### src/rtl/acc_fp_pkg.sv
// Shared constants and state encoding for the FP accumulate datapath.
package acc_fp_pkg;
  localparam int unsigned EXP_W  = 4;
  localparam int unsigned FRAC_W = 11;
  localparam int unsigned ALN_W  = 17;
  localparam int unsigned WORD_W = 1 + EXP_W + FRAC_W;

  localparam int EXP_MAX = 15;

  localparam logic [WORD_W-1:0] ZERO_WORD = 16'h0000;
  localparam logic [WORD_W-2:0] SAT_WORD  = 15'h7FFF;

  typedef logic [1:0] state_t;
  localparam state_t ST_ACC  = 2'd0;
  localparam state_t ST_NORM = 2'd1;
  localparam state_t ST_OUT  = 2'd2;
endpackage

### src/rtl/acc_fp_norm_acc_if.sv
// Term input, accumulator feedback and result handshake of the normalise/accumulate stage.
interface acc_fp_norm_acc_if;
  import acc_fp_pkg::*;

  logic              in_valid;
  logic              in_ready;
  logic              in_last;
  logic [1:0]        align_sgn;
  logic [EXP_W-1:0]  align_exp;
  logic [ALN_W-1:0]  align_man0;
  logic [ALN_W-1:0]  align_man1;
  logic [WORD_W-1:0] acc_ops;
  logic              out_valid;
  logic              out_ready;
  logic [WORD_W-1:0] out_data;

  modport master (
    output in_valid, in_last, align_sgn, align_exp, align_man0, align_man1, out_ready,
    input  in_ready, acc_ops, out_valid, out_data
  );

  modport slave (
    input  in_valid, in_last, align_sgn, align_exp, align_man0, align_man1, out_ready,
    output in_ready, acc_ops, out_valid, out_data
  );
endinterface

### src/rtl/acc_fp_lzd.sv
// 17-bit leading-one detector: index of the highest set bit, plus an all-zero flag.
module acc_fp_lzd
  import acc_fp_pkg::*;
(
  input  logic [ALN_W-1:0] i_data,
  output logic [4:0]       o_pos,
  output logic             o_zero
);

  always_comb begin
    o_pos = '0;
    for (int unsigned i = 0; i < ALN_W; i++) begin
      if (i_data[i]) o_pos = 5'(i);
    end
  end

  assign o_zero = ~|i_data;

endmodule

### src/rtl/acc_fp_norm_acc.sv
// Adds the aligned pair, normalises and rounds (RNE) into the 16-bit accumulator,
// holds the running sum for feedback, and emits the final sum on a valid/ready port.
module acc_fp_norm_acc
  import acc_fp_pkg::*;
#(
  parameter bit SAT_EN = 1'b1
) (
  input  logic               i_clk,
  input  logic               i_rst,
  input  logic               i_clr,
  acc_fp_norm_acc_if.slave   bus,
  output logic               o_ovf_flag,
  output logic               o_unf_flag
);

  state_t              r_state;
  logic [WORD_W-1:0]   r_acc;
  logic [ALN_W:0]      r_s1_sum;
  logic                r_s1_sgn;
  logic [EXP_W-1:0]    r_s1_exp;
  logic                r_s1_last;
  logic                r_out_valid;
  logic [WORD_W-1:0]   r_out_data;
  logic                r_ovf;
  logic                r_unf;

  logic [ALN_W:0]      w_sum;
  logic                w_accept;
  logic                w_neg;
  logic                w_sign;
  logic [ALN_W-1:0]    w_mag;
  logic [4:0]          w_pos;
  logic                w_zero;
  logic [28:0]         w_shift;
  logic [FRAC_W-1:0]   w_frac;
  logic                w_guard;
  logic                w_sticky;
  logic                w_inc;
  logic [FRAC_W:0]     w_frac_r;
  logic [FRAC_W-1:0]   w_frac_f;
  logic signed [5:0]   w_exp_e;
  logic signed [5:0]   w_exp_f;
  logic [WORD_W-1:0]   w_res;
  logic                w_ovf;
  logic                w_unf;

  assign bus.in_ready  = (r_state == ST_ACC) && !i_clr && !i_rst;
  assign bus.acc_ops   = r_acc;
  assign bus.out_valid = r_out_valid;
  assign bus.out_data  = r_out_data;
  assign o_ovf_flag    = r_ovf;
  assign o_unf_flag    = r_unf;

  assign w_accept = bus.in_valid && bus.in_ready;
  assign w_sum    = {bus.align_man0[ALN_W-1], bus.align_man0}
                  + {bus.align_man1[ALN_W-1], bus.align_man1};

  assign w_neg  = r_s1_sum[ALN_W];
  assign w_sign = w_neg ? ~r_s1_sgn : r_s1_sgn;
  assign w_mag  = w_neg ? ALN_W'(-r_s1_sum) : r_s1_sum[ALN_W-1:0];

  acc_fp_lzd u_lzd (
    .i_data (w_mag),
    .o_pos  (w_pos),
    .o_zero (w_zero)
  );

  // Leading one lands on bit 28; 12 zero bits below the LSB keep guard/sticky defined.
  assign w_shift  = {w_mag, 12'b0} << (5'd16 - w_pos);
  assign w_frac   = w_shift[27:17];
  assign w_guard  = w_shift[16];
  assign w_sticky = |w_shift[15:0];
  assign w_inc    = w_guard && (w_sticky || w_frac[0]);
  assign w_frac_r = {1'b0, w_frac} + 12'(w_inc);
  assign w_frac_f = w_frac_r[FRAC_W] ? '0 : w_frac_r[FRAC_W-1:0];

  assign w_exp_e = $signed({2'b00, r_s1_exp}) + $signed({1'b0, w_pos}) - 6'sd15;
  assign w_exp_f = w_exp_e + $signed({5'b0, w_frac_r[FRAC_W]});

  always_comb begin
    w_res = {w_sign, w_exp_f[EXP_W-1:0], w_frac_f};
    w_ovf = 1'b0;
    w_unf = 1'b0;
    if (w_zero) begin
      w_res = ZERO_WORD;
    end else if (w_exp_f > 6'(EXP_MAX)) begin
      if (SAT_EN) begin
        w_res = {w_sign, SAT_WORD};
        w_ovf = 1'b1;
      end
    end else if (w_exp_f < 6'sd0 || (w_exp_f == 6'sd0 && w_frac_f == '0)) begin
      // Exponent 0 with zero fraction would alias the zero code, so flush it.
      w_res = ZERO_WORD;
      w_unf = 1'b1;
    end
  end

  always_ff @(posedge i_clk) begin
    if (i_rst || i_clr) begin
      r_state     <= ST_ACC;
      r_acc       <= ZERO_WORD;
      r_s1_sum    <= '0;
      r_s1_sgn    <= 1'b0;
      r_s1_exp    <= '0;
      r_s1_last   <= 1'b0;
      r_out_valid <= 1'b0;
      r_out_data  <= ZERO_WORD;
      r_ovf       <= 1'b0;
      r_unf       <= 1'b0;
    end else begin
      case (r_state)
        ST_ACC: begin
          if (w_accept) begin
            r_s1_sum  <= w_sum;
            r_s1_sgn  <= bus.align_sgn[0];
            r_s1_exp  <= bus.align_exp;
            r_s1_last <= bus.in_last;
            r_state   <= ST_NORM;
          end
        end
        ST_NORM: begin
          r_acc <= w_res;
          r_ovf <= r_ovf | w_ovf;
          r_unf <= r_unf | w_unf;
          if (r_s1_last) begin
            r_out_valid <= 1'b1;
            r_out_data  <= w_res;
            r_state     <= ST_OUT;
          end else begin
            r_state <= ST_ACC;
          end
        end
        ST_OUT: begin
          if (bus.out_ready) begin
            r_out_valid <= 1'b0;
            r_acc       <= ZERO_WORD;
            r_state     <= ST_ACC;
          end
        end
        default: r_state <= ST_ACC;
      endcase
    end
  end

endmodule
### src/flat_wrapper.sv
// flat-port wrapper written by rule: the top's interface ports become plain ports
module acc_fp_norm_acc_flat import acc_fp_pkg::*;
#(
  parameter bit SAT_EN = 1'b1
)
  (i_clk, i_rst, i_clr, o_ovf_flag, o_unf_flag, bus_in_valid, bus_in_last, bus_align_sgn, bus_align_exp, bus_align_man0, bus_align_man1, bus_out_ready, bus_in_ready, bus_acc_ops, bus_out_valid, bus_out_data);
  acc_fp_norm_acc_if bus_i ();
  input  logic i_clk;
  input  logic i_rst;
  input  logic i_clr;
  output logic o_ovf_flag;
  output logic o_unf_flag;
  input wire logic [$bits(bus_i.in_valid)-1:0] bus_in_valid;
  input wire logic [$bits(bus_i.in_last)-1:0] bus_in_last;
  input wire logic [$bits(bus_i.align_sgn)-1:0] bus_align_sgn;
  input wire logic [$bits(bus_i.align_exp)-1:0] bus_align_exp;
  input wire logic [$bits(bus_i.align_man0)-1:0] bus_align_man0;
  input wire logic [$bits(bus_i.align_man1)-1:0] bus_align_man1;
  input wire logic [$bits(bus_i.out_ready)-1:0] bus_out_ready;
  output wire logic [$bits(bus_i.in_ready)-1:0] bus_in_ready;
  output wire logic [$bits(bus_i.acc_ops)-1:0] bus_acc_ops;
  output wire logic [$bits(bus_i.out_valid)-1:0] bus_out_valid;
  output wire logic [$bits(bus_i.out_data)-1:0] bus_out_data;
  assign bus_i.in_valid = bus_in_valid;
  assign bus_i.in_last = bus_in_last;
  assign bus_i.align_sgn = bus_align_sgn;
  assign bus_i.align_exp = bus_align_exp;
  assign bus_i.align_man0 = bus_align_man0;
  assign bus_i.align_man1 = bus_align_man1;
  assign bus_i.out_ready = bus_out_ready;
  assign bus_in_ready = bus_i.in_ready;
  assign bus_acc_ops = bus_i.acc_ops;
  assign bus_out_valid = bus_i.out_valid;
  assign bus_out_data = bus_i.out_data;
  acc_fp_norm_acc #(.SAT_EN(SAT_EN)) u_core (.i_clk(i_clk), .i_rst(i_rst), .i_clr(i_clr), .bus(bus_i), .o_ovf_flag(o_ovf_flag), .o_unf_flag(o_unf_flag));
endmodule
### config.mk
export PLATFORM = ihp-sg13g2
export DESIGN_NAME = acc_fp_norm_acc_flat
export DESIGN_NICKNAME = d
export VERILOG_FILES = /design/src/rtl/acc_fp_pkg.sv /design/src/rtl/acc_fp_norm_acc_if.sv /design/src/rtl/acc_fp_lzd.sv /design/src/rtl/acc_fp_norm_acc.sv /design/src/flat_wrapper.sv
export SDC_FILE = /design/constraint.sdc
export NUM_CORES = 1
export LEC_CHECK = 0
export ABC_CLOCK_PERIOD_IN_PS = 3900
export BUFFER_PORTS_ARGS = -buffer_cell sg13g2_buf_2
export CORE_AREA = 20 20 160 163
export DETAILED_ROUTE_END_ITERATION = 8
export DIE_AREA = 0 0 180 183
export PLACE_DENSITY = 0.83
export REMOVE_ABC_BUFFERS = 1
export SYNTH_ARGS = -nofsm -noshare
export SYNTH_HDL_FRONTEND = slang
export SYNTH_SLANG_ARGS = --single-unit
### constraint.sdc
create_clock -name i_clk -period 3.9 [get_ports i_clk]
set_input_delay 0.78 -clock i_clk [delete_from_list [all_inputs] [get_ports i_clk]]
set_output_delay 0.78 -clock i_clk [all_outputs]
set_load 0.01 [all_outputs]
# Yosys cells after proc, flatten, opt, wreduce, memory -nomap -nowiden
# Cells that the tools add are included.
# classes
n_lt_le_gt_ge,2
n_bitwise,3
shifts,1
n_reduce_logical,21
n_mul,0
n_eq_ne,5
n_div,0
muxes,36
add_sub_neg,7
# op_table
op,count
5-bit two-way mux,15
16-bit two-way mux,4
16-bit case mux with 2 select lines,1
29-bit by 5-bit left shift with 28-bit output,1
17-bit by 17-bit adder with 18-bit output,1
17-bit two-way mux,1
17-bit negator,1
17-bit OR reduction,1
16-bit OR reduction,1
11-bit by 1-bit adder with 12-bit output,1
11-bit logical NOT,1
11-bit two-way mux,1
1-bit two-way mux,9
2-bit AND reduction,4
4-bit by 5-bit adder with 6-bit output,1
6-bit by 2-bit adder with 6-bit output,1
6-bit by 5-bit greater-than comparator with 1-bit output (second input constant),1
6-bit logical NOT,1
6-bit by 1-bit < comparator with 1-bit output (second input constant),1
2-bit two-way mux,3
2-bit case mux with 3 select lines,1
6-bit by 5-bit subtractor with 6-bit output (second input constant),1
1-bit logical AND,5
5-bit subtractor (first input constant),1
12 further kinds,17
# word_totals
latch_bits,0
inputBits,46
word_cells,85
mem_bits_rw,0
mem_count,0
reg_bits,61
output_inout_bits,36
rom_bits,0

# Logic depth before layout (Yosys ltp)
# logic_depth
word_depth,32
mapped_depth,28
mapped_depth_nobuf,17

# Cells and area by module
# Synthesis repeated with hierarchy kept, for this count alone.
# hier_totals
hier_cells,918
hier_area_um2,11420.7
# by_module_without_submodules
mod,area_each_um2,n_inst,seq_area_each_um2,cells_per_inst
acc_fp_norm_acc,11092.3,1,2988.3,885
acc_fp_lzd,328.4,1,0.0,33

# Least setup slack after synthesis
# Ideal clock, no wire load.
# synth_timing
kind,reg-to-reg
start,reg u_core.r_s1_sum[1]
end,"reg u_core.r_acc[11], in the netlist u_core.bus.acc_ops[11]"
setup_time_ns,0.119
path_buffers,7
synth_period_minus_slack_ns,3.502
required_time_ns,3.781
arrival_time_ns,3.383
setup_slack_ns,0.398
path_stages_with_launch,25
cell_sequence,dfrbpq_1 -> buf_16 -> nor4_2 -> buf_8 -> nand4_1 -> a221oi_1 -> buf_2 -> nor2b_1 -> a21o_1 -> buf_1 -> nand4_1 -> xnor2_1 -> and2_1 -> buf_4 -> nand3_1 -> a221oi_1 -> nand4_1 -> buf_4 -> nor3_2 -> mux2_2 -> a21o_1 -> a221oi_1 -> o21ai_1 -> buf_8 -> a21o_1
# synth_via
elab_chain_len,32
elab_cells_between_ends,39
cone_classes,6 x add/sub; 2 x order compare; 1 x shift; 22 x mux; 8 x reduce/logical
# synth_rtl
element,line,text
start: declaration,acc_fp_norm_acc.sv:18,logic [ALN_W:0] r_s1_sum;
start signal: assignment,acc_fp_norm_acc.sv:114,r_s1_sum <= w_sum;
17-bit negator,acc_fp_norm_acc.sv:60,assign w_mag = w_neg ? ALN_W'(-r_s1_sum) : r_s1_sum[ALN_W-1:0];
17-bit two-way mux *,acc_fp_norm_acc.sv:60,
"parallel branches: the longest is 28 deep, another holds 5-bit two-way mux",n/a,
16-bit two-way mux *,acc_fp_norm_acc.sv:84,if (w_zero) begin
16-bit case mux with 2 select lines *,acc_fp_norm_acc.sv:111,case (r_state)
end signal: assignment,acc_fp_norm_acc.sv:122,r_acc <= w_res;
end: declaration,acc_fp_norm_acc.sv:17,logic [WORD_W-1:0] r_acc;
# Mark *: on every way between the ends.
# A chain may end at the register's enable or synchronous reset.

# Final worst setup path
# layout_timing
start,reg u_core.r_s1_sum[8]
end,"reg u_core.r_acc[1], in the netlist u_core.bus.acc_ops[1]"
# layout_via
elab_chain_len,25
elab_cells_between_ends,32
cone_classes,6 x add/sub; 2 x order compare; 1 x shift; 15 x mux; 8 x reduce/logical
# layout_rtl
element,line
17-bit negator,acc_fp_norm_acc.sv:60
17-bit two-way mux *,acc_fp_norm_acc.sv:60
"parallel branches: the longest is 21 deep, another holds 5-bit subtractor",n/a
16-bit two-way mux *,acc_fp_norm_acc.sv:84
16-bit case mux with 2 select lines *,acc_fp_norm_acc.sv:111
# Marked as above.

==> results.tsv <==
metric	value	unit
status	finished, violations left	
failing checks	fanout limit, setup timing	
design area	14800	sq um
Critical Path RT	4.08	ns
overflow left after global routing	0	
die footprint	32900	sq um
# port buffers	80	
vias in the first global route	6979	
antenna violations before repair	0	
clock-pin slew on the worst setup and hold paths	0.03	ns
Ant. Diodes	0	
Max rail drop VDD	5.15	mV
Non-Filler Instances	1212	
area growth from synthesis to layout	23.8	%
combinational power share	44.3	%
Main synth FF type	dfrbpq_1	
core area	19500	sq um
flip-flop and latch area	3000	sq um
commonest non-fill, non-tap cell in the layout	buf_1	
Yosys Warn Count	1	
final hold vios	0	
Die X-Extent	180	um
average size of a mapped cell	12.8	sq um
Switch Pwr	1.03	mW
clock sink count	61	
Pwr Density	210	nW/um^2
# IOs	82	
footprint of the multi-input gates	7820	sq um
CTS H-tree lvls	4	
top cell type's share of synthesized area	25.1	%
CP Max Fanout	8	
Post-Place Cells	1130	
Worst setup EP type	register	
Slew headroom	77.1	%
Area contributors post-synth	dfrbpq_1 25%, o21ai_1 7.1%, xnor2_1 6.0%	
Synth area leader	dfrbpq_1	
initial core utilization	61.1	%
GP Congestion	0.531	
drt drc	0	
WL final	29400	um
gr usage total	10.9	%
Yosys cell types	37	
Slew Limit Fails	0	
Placed Area	13300	sq um
TritonCTS clock tree	built	
CTS root buf	buf_8	
Filler cells	889	
final clock skew	0.00350	ns
Reg power frac	28.1	%
Synth Instances	929	
Final Worst Setup Slack	-0.000829	ns
sequential area share after synthesis	25.1	%
final setup vio count	1	
Net count, final	1257	
routed vias	7911	
Setup TNS	-0.000829	ns
Int Pwr	2.08	mW
Tap Cells	0	
FP Rows	37	
ANT nets after route	0	
clock period minus worst slack	3.90	ns
most frequent cells in the layout	175 x buf_1, 102 x buf_2, 93 x o21ai_1	
DR vias/cell	6.53	
DP HPWL	21600	um
overall power	3.11	mW
largest net degree at the start of global routing	17	
Net Sw Frac	33.0	%
Vert. Die Dim	183	um
Mapped Area	11900	sq um
Fmax	0.256	GHz
final period utilization	100	%
number of buffers created by CTS	17	
first-pass GRT wire length	43000	um
routed len/inst	24.3	um
Hold Buf Count CTS	0	
starting DRC count in detailed routing	747	
Worst Tran Pin Value	0.574	ns
CTS max path bufs	2	
CP startpoint kind	register	
Synth Register Bits	61	
power share of the clock group	27.6	%
Skew-Pair Late Insertion Delay	0.29	ns
Hold Slack	0.282	ns
first-pass iteration count of the detailed router	4	
Hold Path Class	reg -> reg	
max cap viols	0	
share of layout cells above drive strength 1	14.9	%
Setup CP Type	reg -> reg	
RSZ-0062 raised after global routing	true	
Pleak	394	nW
critical path data arrival time	4.08	ns
max-fanout violation count	1	
==> final cells by class <==
class / instances / share of cell area [%]
clock inverter: 3 / 0.111
timing repair buffer: 297 / 17.5
multi-input combinational: 744 / 53.0
clock buffer: 17 / 5.08
sequential: 61 / 20.3
inverter: 29 / 1.08
tie: 61 / 3.00
==> cell usage after synthesis, types with 2 or more instances <==
cell and count:
buf_2 13, and2_1 29, inv_1 29, nor2_2 2, dfrbpq_1 61, a21oi_1 61, nand2_1 91, a22oi_1 22
nor2b_1 12, buf_8 10, or2_1 12, buf_16 2, or4_1 7, nor4_2 9, nand2b_1 18, and3_1 18
a21oi_2 7, or3_1 7, mux2_2 4, xnor2_1 49, a221oi_1 31, nand3b_1 7, a21o_1 39, buf_1 57
nor4_1 16, xor2_1 15, mux2_1 13, nand4_1 23, nor3_1 17, and4_1 10, nand3_1 50, nor2_1 80
o21ai_1 93, buf_4 12
==> power by group through the flow <==
stage | registers [mW] | clock network, mW | logic, mW
after global placement | 0.878 | 0 | 1.18
after global routing | 0.873 | 0.896 | 1.48
final | 0.872 | 0.857 | 1.38
after floorplan | 0.883 | 0 | 0.757
after CTS | 0.871 | 0.864 | 1.22
after detailed placement | 0.879 | 0 | 1.20
==> critical path, stage by stage (launching register included) <==
cell      delay, ns
dfrbpq_2       0.20
nor4_2         0.23
buf_2          0.15
nand4_1        0.16
a221oi_1       0.18
buf_2          0.13
nor2b_1        0.13
a21o_1         0.17
nand3_1        0.18
a221oi_1       0.31
and4_1         0.23
a221oi_1       0.06
a221oi_1       0.21
nand4_1        0.20
buf_8          0.13
nor3_2         0.12
mux2_2         0.22
a21o_1         0.13
a221oi_1       0.20
o21ai_1        0.19
buf_4          0.14
a21o_1         0.11
==> through the flow <==
step | utilization, % | setup WS, ns
after global routing | 75.6 | -0.185
final | 75.6 | -0.000829
after global placement | 68.3 | 0.102
after floorplan | - | -0.634
after detailed placement | 68.3 | 0.0114
after CTS | 72.3 | 0.00602
==> path summary, 6_finish.rpt <==
path / startpoint / to / slack (ns) / cells after the start
max reg2reg: u_core.r_s1_sum[8]$_SDFFE_PP0P_ / u_core.bus.acc_ops[1]$_SDFFE_PP0P_ / -0.0008 / 21
min reg2reg: u_core.o_unf_flag$_SDFFE_PP0P_ / u_core.o_unf_flag$_SDFFE_PP0P_ / 0.28 / 2
min: u_core.o_unf_flag$_SDFFE_PP0P_ / u_core.o_unf_flag$_SDFFE_PP0P_ / 0.28 / 2
max: u_core.r_s1_sum[8]$_SDFFE_PP0P_ / u_core.bus.acc_ops[1]$_SDFFE_PP0P_ / -0.0008 / 21
==> repair_timing <==
action / 4_1_cts / 5_1_grt
setup endpoints to repair: 9 / 34
cloned: 0 / 0
pin swaps: 0 / 53
gates resized for setup: 0 / 30
setup buffers: 2 / 61
==> state kept, by name, indices dropped and copies added (netlist names) <==
name / count
u_core.r_s1_last: 1
u_core.bus.out_data: 16
u_core.bus.acc_ops: 16
u_core.o_unf_flag: 1
u_core.r_state: 2
u_core.bus.out_valid: 1
u_core.o_ovf_flag: 1
u_core.r_s1_sum: 18
u_core.r_s1_sgn: 1
u_core.r_s1_exp: 4
==> cell families after synthesis <==
group                     after synthesis  synth area share [%]
AOI/OAI and AO/OA                     253                  22.5
buffers and inverters                 123                  9.98
muxes                                  17                  2.65
xor gates and xnor gates               64                  7.79
other                                   1                0.0608
and+or+nand+nor                       410                  32.0
DFF                                    61                  25.1
==> per-layer routing <==
| metal | wire [um] | global-route usage [%] | part of all wire (%) | up-vias |
|---|---|---|---|---|
| Metal5 | 112 | 0 | 0.38 | - |
| Metal3 | 12300 | 16.5 | 42 | 490 |
| Metal4 | 2670 | 0.332 | 9.1 | 14 |
| Metal1 | - | - | - | 3841 |
| Metal2 | 14300 | 28.4 | 49 | 3566 |
Note: power is estimated with default switching activity, not from simulation.
